--- config.mk ---
export PLATFORM = ihp-sg13g2
export DESIGN_NAME = relm_fp_normalize
export DESIGN_NICKNAME = d
export VERILOG_FILES = /design/src/rtl/relm_fp_normalize.sv
export SDC_FILE = /design/constraint.sdc
export NUM_CORES = 1
export LEC_CHECK = 0
export ABC_AREA = 1
export BUFFER_PORTS_ARGS = -buffer_cell sg13g2_buf_2
export CAP_MARGIN = 20
export CORE_MARGIN = 22
export CORE_UTILIZATION = 47
export DETAILED_ROUTE_END_ITERATION = 16
export HOLD_SLACK_MARGIN = 0.15
export PLACE_DENSITY = 0.7
export SLEW_MARGIN = 20
export SYNTH_ARGS = -nofsm -noshare
export SYNTH_HDL_FRONTEND = slang
export SYNTH_SLANG_ARGS = --single-unit
--- constraint.sdc ---
create_clock -name clk -period 3.2 [get_ports clk]
set_clock_uncertainty 0.05 [all_clocks]
set_input_delay 0.64 -clock clk [delete_from_list [all_inputs] [get_ports clk]]
set_output_delay 0.64 -clock clk [all_outputs]
set_load 0.03 [all_outputs]
--- src/rtl/relm_fp_normalize.sv ---
// Normalises, rounds (nearest-even) and packs one raw FP result into IEEE-754 single; one operation in flight.
// Latency accept+3 cycles plus one per left-shift step; in_ready only when idle, result held until out_ready.
module relm_fp_normalize #(
  parameter int WD = 32
) (
  input  logic          clk,
  input  logic          rst_n,
  input  logic          in_valid,
  output logic          in_ready,
  input  logic [WD-1:0] mant_in,
  input  logic [WD-1:0] info_in,
  output logic          out_valid,
  input  logic          out_ready,
  output logic [WD-1:0] result_out
);

  typedef enum logic [1:0] {IDLE, NORM, ROUND, DONE} state_t;

  state_t             state_q, state_d;
  logic [31:0]        m_q, m_d;
  logic signed [9:0]  e_q, e_d;
  logic               sign_q, sign_d;
  logic               inf_q, inf_d;
  logic               zero_q, zero_d;
  logic [31:0]        res_q, res_d;

  logic               rnd_lsb, rnd_g, rnd_s, rnd_up;
  logic [24:0]        rnd_f;
  logic [22:0]        rnd_frac;
  logic signed [9:0]  rnd_e;
  logic [31:0]        packed_res;
  logic               unused_bits;

  // Round-to-nearest-even on the normalised mantissa; a carry out renormalises by bumping e.
  always_comb begin
    rnd_lsb = m_q[7];
    rnd_g   = m_q[6];
    rnd_s   = |m_q[5:0];
    rnd_up  = rnd_g & (rnd_s | rnd_lsb);
    rnd_f   = {1'b0, m_q[30:7]} + {24'd0, rnd_up};
    if (rnd_f[24]) begin
      rnd_frac = '0;
      rnd_e    = e_q + 10'sd1;
    end else begin
      rnd_frac = rnd_f[22:0];
      rnd_e    = e_q;
    end

    if (inf_q && zero_q) begin
      packed_res = {sign_q, 8'hFF, 23'h400000};
    end else if (inf_q || (rnd_e >= 10'sd255)) begin
      packed_res = {sign_q, 8'hFF, 23'd0};
    end else if (zero_q || (m_q == '0) || (rnd_e <= 10'sd0)) begin
      packed_res = {sign_q, 31'd0};
    end else begin
      packed_res = {sign_q, rnd_e[7:0], rnd_frac};
    end
  end

  always_comb begin
    state_d   = state_q;
    m_d       = m_q;
    e_d       = e_q;
    sign_d    = sign_q;
    inf_d     = inf_q;
    zero_d    = zero_q;
    res_d     = res_q;
    in_ready  = 1'b0;
    out_valid = 1'b0;

    case (state_q)
      IDLE: begin
        in_ready = 1'b1;
        if (in_valid) begin
          m_d     = mant_in;
          sign_d  = info_in[31];
          e_d     = signed'({2'b00, info_in[30:23]});
          inf_d   = info_in[22];
          zero_d  = info_in[21];
          state_d = NORM;
        end
      end

      NORM: begin
        if (inf_q || zero_q) begin
          state_d = ROUND;
        end else if (m_q[31]) begin
          // Mantissa overflow: shift right once, folding the dropped bit into sticky.
          m_d     = {1'b0, m_q[31:2], m_q[1] | m_q[0]};
          e_d     = e_q + 10'sd1;
          state_d = ROUND;
        end else if (m_q == '0) begin
          state_d = ROUND;
        end else if (m_q[30]) begin
          state_d = ROUND;
        end else if (m_q[30:23] == 8'd0) begin
          m_d = {m_q[23:0], 8'd0};
          e_d = e_q - 10'sd8;
        end else begin
          m_d = {m_q[30:0], 1'b0};
          e_d = e_q - 10'sd1;
        end
      end

      ROUND: begin
        res_d   = packed_res;
        e_d     = rnd_e;
        state_d = DONE;
      end

      DONE: begin
        out_valid = 1'b1;
        if (out_ready) begin
          state_d = IDLE;
        end
      end

      default: begin
        state_d = IDLE;
      end
    endcase
  end

  always_ff @(posedge clk or negedge rst_n) begin
    if (!rst_n) begin
      state_q <= IDLE;
      m_q     <= '0;
      e_q     <= '0;
      sign_q  <= 1'b0;
      inf_q   <= 1'b0;
      zero_q  <= 1'b0;
      res_q   <= '0;
    end else begin
      state_q <= state_d;
      m_q     <= m_d;
      e_q     <= e_d;
      sign_q  <= sign_d;
      inf_q   <= inf_d;
      zero_q  <= zero_d;
      res_q   <= res_d;
    end
  end

  assign result_out  = res_q;
  assign unused_bits = ^{rnd_f[23], info_in[20:0]};

endmodule
==> results of run 1 <==
==> tightest hold or removal path, stage by stage, from the launching register on <==
cell	delay, ps
dfrbpq_1	170
nand2_1	40
o21ai_1	40
==> placed cells by master (no fill, tap or decap), types with 2 or more instances in the layout <==
master | netlist | layout
nor2b_1 | 2 | 2
o21ai_1 | 67 | 67
and2_1 | 7 | 7
buf_1 | 30 | 54
nor4_1 | 8 | 8
buf_2 | 2 | 81
nand4_1 | 11 | 11
a22oi_1 | 27 | 27
buf_8 | 1 | 16
nor3_2 | 3 | 3
nand3b_1 | 3 | 3
xnor2_1 | 15 | 15
a21oi_1 | 65 | 65
nand3_1 | 43 | 43
a221oi_1 | 7 | 7
inv_1 | 85 | 86
nor3_1 | 9 | 9
nand2b_1 | 5 | 5
nand2_2 | 2 | 2
nor2_1 | 80 | 80
dfrbpq_1 | 79 | 79
nand2_1 | 146 | 146
==> routing by layer <==
metal	vias up	part of all wire
Metal3	134	0.47
Metal5	-	0.00097
Metal1	2626	-
Metal2	2317	0.49
Metal4	4	0.036
==> sequential cells by signal, indices dropped and copies added, names as in the netlist <==
signal	flops
inf_q	1
e_q	10
result_out	32
state_q	2
m_q	32
zero_q	1
sign_q	1
==> final cells by class <==
| cell class | instances | area (sq um) |
|---|---|---|
| multi-input combinational | 503 | 4410 |
| clock inverter | 1 | 5.44 |
| sequential | 79 | 3870 |
| timing repair buffer | 135 | 1130 |
| clock buffer | 17 | 392 |
| fill | 1147 | 8540 |
| inverter | 86 | 470 |
==> power groups by stage <==
stage	combinational [mW]	sequential, mW	clock, mW
after detailed placement	2.00	2.28	0
final	2.01	2.26	0.637
after global routing	2.27	2.31	0.687
after global placement	1.94	2.26	0
after floorplan	1.29	2.34	0
after CTS	2.01	2.26	0.649
==> path summary, 6_finish.rpt <==
kind,from,endpoint,depth (start not counted)
worst min-delay path,result_out[13],result_out[13],2
worst max register to register,m_q[7],result_out[3],16
max in group asynchronous,rst_n,result_out[15],4
worst min register to register,result_out[13],result_out[13],2
worst max-delay path,m_q[7],result_out[3],16
min in group asynchronous,rst_n,m_q[5],1
==> stage by stage <==
stage               hold slack, ps  total power, mW  cell area (sq um)  cells
finish                         238             4.91              10300    821
global placement               229             4.21               9880    803
detailed placement             233             4.28               9880    803
CTS                            243             4.92              10300    821
floorplan                      218             3.63               9050    704
global route                   250             5.26              10300    821
==> cell families (layout without fill, tap and decap cells) <==
group	Yosys count	count (layout)	synth area share
buf+inv	122	239	0.0854
xor+xnor	15	15	0.0241
compound gates	167	167	0.177
flops	79	79	0.428
simple gates	320	320	0.284
mux	1	1	0.00200
==> summary.txt, run 1 <==
CTS
  – Hold-fix buffers, CTS: 0
  – Worst-case clock buffer depth: 2
  – Post-CTS Setup Bufs: 0
  – CTS tree: done
  – Clk pin slew, worst setup/hold paths: 30 ps
  – TritonCTS Buffers: 17
  – H-Tree Depth: 4
  – Clock sinks: a little under 80
  – PostCTS Resize Cnt: 0
  – Later-pin clock latency in the skew report: about 340 ps
  – Clock root cell: buf_4

Timing
  – Worst Tran Pin Value: around 610 ps
  – Max transition margin: 0.759
  – Setup TNS: 0 ps
  – Crit share post-route: 0.836
  – Max Slew Vio Count: 0
  – FMAX: around 370 MHz
  – Final Hold Fails: 0
  – Setup-failing EPs final: 0
  – Max-fanout violation count: 1
  – Fin worst setup slack: between 500 and 600 ps
  – RSZ-0062 raised after global routing: no
  – Post-route minimum period: around 2700 ps

Routing
  – WL Metal3: 9710 um
  – Vias after detailed routing: roughly 5000
  – TritonRoute pass-1 iters: 4
  – WL/cell: ~25 um
  – WL Metal2: 10200 um
  – Detailed Route Iter0 Violations: slightly above 300
  – WL final: 20700 um
  – Post-route DRC: 0
  – Antenna violation net count after detailed routing: 0
  – Routed vias/inst: slightly above 6
  – Metal4 WL: roughly 740 um

Global route
  – GR Overflow Total: 0
  – Initial antenna violation count: 0
  – Gr usage total: 0.0848
  – GR Layer Usage Metal4: 0.000406
  – Grt Metal3 use: 0.141
  – Vias in the first global route: 5087
  – Grt peak-use layer: Metal2
  – Largest net degree at the start of global routing: 17
  – GR Layer Usage Metal2: 0.205
  – First-pass GRT wire length: 32400 um

Final layout
  – N_diodes: 0
  – Nets@finish: just under 900
  – Fin util: 0.546
  – Share of post-route cells with drive strength above 1: 0.128
  – Synth-to-Final Area Change: 13.5%

Power
  – Gate power share: 0.410
  – Max VDD drop: 4.78 mV
  – Sw Pwr: between 1.5 and 2 mW
  – Pint: around 3.1 mW
  – Sw Share: 0.377
  – Clock share of power: 0.130
  – Seq pwr share: 0.461
  – P_leak: 571 nW
  – Power density cells: approximately 480 mW/mm^2

Critical path
  – Crit path kind: reg -> reg
  – Max FO, Critical Path: 8
  – CP max stage cell: dfrbpq_1
  – Arr. time, crit path: 2840 ps
  – Worst path max stage delay: about 240 ps
  – CP Cell Sequence: nand2_2 -> nor3_2 -> nand4_1 -> nor3_2 -> nand4_1 -> nor3_2 -> nand3_1 -> buf_1 -> buf_1 -> a21oi_1 -> nand3_1 -> nor2_1 -> a21oi_2 -> nand2_2 -> buf_1 -> o21ai_1
  – R2R Setup Slk: 520 ps
  – Crit-path leading delay family: simple AND/OR/NAND/NOR gates
  – Worst Path Buf+Inv: 3
  – Crit end category: flip-flop
  – Worst EP required: ~3400 ps
  – CP startpoint kind: flip-flop

Die
  – Rows: 36
  – Die Height: between 150 and 200 um
  – Core ar.: roughly 0.019 sq mm
  – Starting Density: 0.481
  – Tap cells: 0
  – Die Area: ~0.033 sq mm
  – Chip width: between 150 and 200 um
  – I/O Pins: 102

Yosys
  – Top cells by count, synth: nand2_1, inv_1, nor2_1
  – Synth Warn #: 1
  – Syn Inst Count: around 700
  – Sequential fraction of the synthesis area: 0.428
  – Count of cell types in the netlist: 27
  – Syn Nets: slightly below 800
  – Synth area leaders: dfrbpq_1, nand2_1, o21ai_1, a21oi_1, nor2_1
  – Synthesized area: between 0.009 and 0.01 sq mm
  – Synthesized flop and latch total: 79
  – Syn avg cell area: around 13 sq um
  – Top cell type's share of synthesized area: 0.428
  – Top FF cell, synth: dfrbpq_1
  – Cell taking the most area after synthesis: dfrbpq_1
  – Most numerous cell in the Yosys netlist: nand2_1

Placement
  – Setup WS pre-CTS: approximately 540 ps
  – Dpl hpwl: between 15000 and 20000 um
  – Port Buffers: 80
  – GP Congestion: around 0.51

Job
  – Max cap viols: 0

Outcome
  – Violated checks: fanout limit
  – Status: complete, but fails checks

Worst hold path
  – Hold WC Path Type: reg -> reg
Note: power is estimated with default switching activity, not from simulation.
==> run 2, diff against run 1 <==
--- a/config.mk
+++ b/config.mk
@@ -5,14 +5,14 @@
 export SDC_FILE = /design/constraint.sdc
 export NUM_CORES = 1
 export LEC_CHECK = 0
-export ABC_AREA = 1
+export ABC_AREA = 0
 export BUFFER_PORTS_ARGS = -buffer_cell sg13g2_buf_2
 export CAP_MARGIN = 20
 export CORE_MARGIN = 22
 export CORE_UTILIZATION = 47
 export DETAILED_ROUTE_END_ITERATION = 16
 export HOLD_SLACK_MARGIN = 0.15
-export PLACE_DENSITY = 0.7
+export PLACE_DENSITY = 0.68
 export SLEW_MARGIN = 20
 export SYNTH_ARGS = -nofsm -noshare
 export SYNTH_HDL_FRONTEND = slang
==> constraint.sdc (replaced) <==
create_clock -name clk -period 2.8 [get_ports clk]
set_clock_uncertainty 0.05 [all_clocks]
set_input_delay 0.56 -clock clk [delete_from_list [all_inputs] [get_ports clk]]
set_output_delay 0.56 -clock clk [all_outputs]
set_load 0.03 [all_outputs]
==> run 2 against run 1 <==
Against the previous run: the flow still finishes with violations (fanout limit); highest routed layer unchanged; critical path depth fell by 9; utilization fell by 3.0 points; clock power rose by 93%; largest power group is now combinational cells; critical path type unchanged; final area rose by 16%; via count rose by 16%; final cell count did not move.
==> summary.txt, run 2 <==
Die
  – Rows: 40 (was 36)
  – I/O Pins: 102 (unchanged)
  – Starting Density: 0.476 (was 0.481)
  – Core ar.: 0.0232 sq mm (was 0.0188 sq mm)
  – Tap cells: 0 (unchanged)
  – Chip width: 197 um (was 183 um)
  – Die Height: 197 um (was 183 um)
  – Die Area: 0.0389 sq mm (was 0.0334 sq mm)

Critical path
  – CP startpoint kind: flip-flop (unchanged)
  – Arr. time, crit path: 2320 ps (was 2840 ps)
  – Worst EP required: 2910 ps (was 3370 ps)
  – Max FO, Critical Path: 8 (unchanged)
  – Crit path kind: reg -> reg (unchanged)
  – Crit end category: flip-flop (unchanged)

Routing
  – Vias after detailed routing: 5893 (was 5081)
  – WL final: 25300 um (was 20700 um)
  – Post-route DRC: 0 (unchanged)
  – Antenna violation net count after detailed routing: 0 (unchanged)
  – WL/cell: 30.8 um (was 25.2 um)
  – TritonRoute pass-1 iters: 5 (was 4)
  – Detailed Route Iter0 Violations: 534 (was 302)
  – Routed vias/inst: 7.18 (was 6.19)

Placement
  – Placed Instances: 803 (unchanged)
  – GP Congestion: 0.562 (was 0.514)
  – Port Buffers: 80 (unchanged)
  – Post-DP Area: 0.0112 sq mm (was 0.00988 sq mm)
  – Dpl hpwl: 20200 um (was 16900 um)
  – Setup WS pre-CTS: 617 ps (was 542 ps)

Yosys
  – Simple-Gate Fraction of Synth Area: 0.230 (was 0.284)
  – Syn avg cell area: 15.3 sq um (was 12.9 sq um)
  – Top FF cell, synth: dfrbpq_1 (unchanged)
  – Most numerous cell in the Yosys netlist: dfrbpq_1 (was nand2_1)
  – Syn Inst Count: 722 (was 704)
  – Cell taking the most area after synthesis: dfrbpq_1 (unchanged)
  – Count of cell types in the netlist: 35 (was 27)
  – Largest family of logic cells by synthesized area: simple AND/OR/NAND/NOR gates (unchanged)
  – Synthesized flop and latch total: 79 (unchanged)
  – Mux contribution to synthesized area: 0.0610 (was 0.00200)
  – Synth area leaders: dfrbpq_1, o21ai_1, a21oi_1, mux2_1, nand4_1 (was dfrbpq_1, nand2_1, o21ai_1, a21oi_1, nor2_1)
  – Syn Nets: 790 (was 772)
  – Synth Warn #: 1 (unchanged)
  – XOR/XNOR share of the synthesized area: 0.0447 (was 0.0241)
  – Top cells by count, synth: dfrbpq_1, o21ai_1, a21oi_1 (was nand2_1, inv_1, nor2_1)
  – Complex-gate fraction of the synthesized area: 0.191 (was 0.177)
  – Sequential fraction of the synthesis area: 0.351 (was 0.428)
  – Synthesized area: 0.0110 sq mm (was 0.00905 sq mm)
  – Top cell type's share of synthesized area: 0.351 (was 0.428)

Final layout
  – Share of post-route cells with drive strength above 1: 0.135 (was 0.128)
  – N_diodes: 0 (unchanged)
  – Nets@finish: 890 (unchanged)
  – Final Cell Area: 0.0119 sq mm (was 0.0103 sq mm)
  – Synth-to-Final Area Change: 8.31% (was 13.5%)
  – FILL cells: 1388 (was 1147)
  – Non-filler instance count after layout: 821 (unchanged)
  – Commonest non-fill, non-tap cell in the layout: buf_1 (was nand2_1)
  – Area taken by multi-input logic gates: 0.00581 sq mm (was 0.00441 sq mm)
  – Most frequent cells in the layout: buf_1, buf_2, dfrbpq_1 (was nand2_1, inv_1, buf_2)
  – Register area: 0.00387 sq mm (unchanged)

Global route
  – First-pass GRT wire length: 39600 um (was 32400 um)
  – Initial antenna violation count: 0 (unchanged)
  – Vias in the first global route: 5868 (was 5087)
  – GR Overflow Total: 0 (unchanged)
  – Largest net degree at the start of global routing: 17 (unchanged)
  – Gr usage total: 0.0876 (was 0.0848)

Outcome
  – Status: complete, but fails checks (unchanged)
  – Violated checks: fanout limit (unchanged)

CTS
  – Hold-fix buffers, CTS: 0 (unchanged)
  – CTS tree: done (unchanged)
  – Worst-case clock buffer depth: 2 (unchanged)
  – TritonCTS Buffers: 17 (unchanged)
  – Clk pin slew, worst setup/hold paths: 30 ps (about the same)
  – Clock sinks: 79 (unchanged)
  – Later-pin clock latency in the skew report: 290 ps (was 340 ps)
  – H-Tree Depth: 4 (unchanged)
  – Clock root cell: buf_8 (was buf_4)
  – PostCTS Resize Cnt: 0 (unchanged)
  – Post-CTS Setup Bufs: 0 (unchanged)

Job
  – Max cap viols: 0 (unchanged)

Timing
  – Post-route minimum period: 2210 ps (was 2680 ps)
  – Final hold slack: 231 ps (was 238 ps)
  – Setup-failing EPs final: 0 (unchanged)
  – Max Slew Vio Count: 0 (unchanged)
  – Setup TNS: 0 ps (unchanged)
  – RSZ-0062 raised after global routing: no (unchanged)
  – Final Hold Fails: 0 (unchanged)
  – FMAX: 453 MHz (was 374 MHz)
  – Worst Tran Pin Value: 433 ps (was 605 ps)
  – Crit share post-route: 0.788 (was 0.836)
  – Max-fanout violation count: 1 (unchanged)
  – Fin worst setup slack: 593 ps (was 524 ps)
  – Max transition margin: 0.827 (was 0.759)

Power
  – P_leak: 753 nW (was 571 nW)
  – Power density cells: 534 mW/mm^2 (was 478 mW/mm^2)
  – Max VDD drop: 5.74 mV (was 4.78 mV)

Worst hold path
  – Hold WC Path Type: reg -> reg (unchanged)
[run 2: cells by family after synthesis]
logic type,count (synthesis)
mux,37
buf+inv,110
compound gates,206
flops,79
simple gates,256
xor+xnor,34
[run 2: layout make-up]
cell class	count	share of cell area
multi-input combinational	533	0.487
sequential	79	0.324
timing repair buffer	177	0.120
clock buffer	17	0.0627
inverter	14	0.00653
clock inverter	1	0.000456
[run 2: worst max-delay path: stages, from the launching register on]
cell and delay [ps]:
dfrbpq_1 330, and3_1 250, and4_1 260, nand4_1 330
mux2_1 210, a221oi_1 290, buf_1 260, o21ai_1 100
[run 2: final timing paths]
check                      slack, ps  cells past startpoint        endpoint           start
max                              590                      7   result_out[9]          m_q[8]
min                              230                      2  result_out[16]  result_out[16]
max reg2reg                      590                      7   result_out[9]          m_q[8]
min reg2reg                      230                      2  result_out[16]  result_out[16]
max in group asynchronous       1680                      3  result_out[24]           rst_n
min in group asynchronous        590                      2  result_out[11]           rst_n
[run 2: power breakdown]
part           total (mW)  switching (mW)  internal, mW
clock                1.23           0.376         0.855
sequential           2.56           0.336          2.22
combinational        2.60            1.62         0.972
[run 2: through the flow]
step,utilization,total power [mW]
after floorplan,-,4.66
after detailed placement,0.483,5.13
after global routing,0.516,6.76
after CTS,0.516,6.37
final,0.516,6.39
after global placement,0.483,5.06
[run 2: per-layer routing]
metal | wire (um) | up-vias | track usage
Metal4 | 1520 | 8 | 0.00138
Metal5 | 72 | - | 0
Metal1 | - | 2881 | -
Metal2 | 11500 | 2704 | 0.203
Metal3 | 12300 | 300 | 0.151
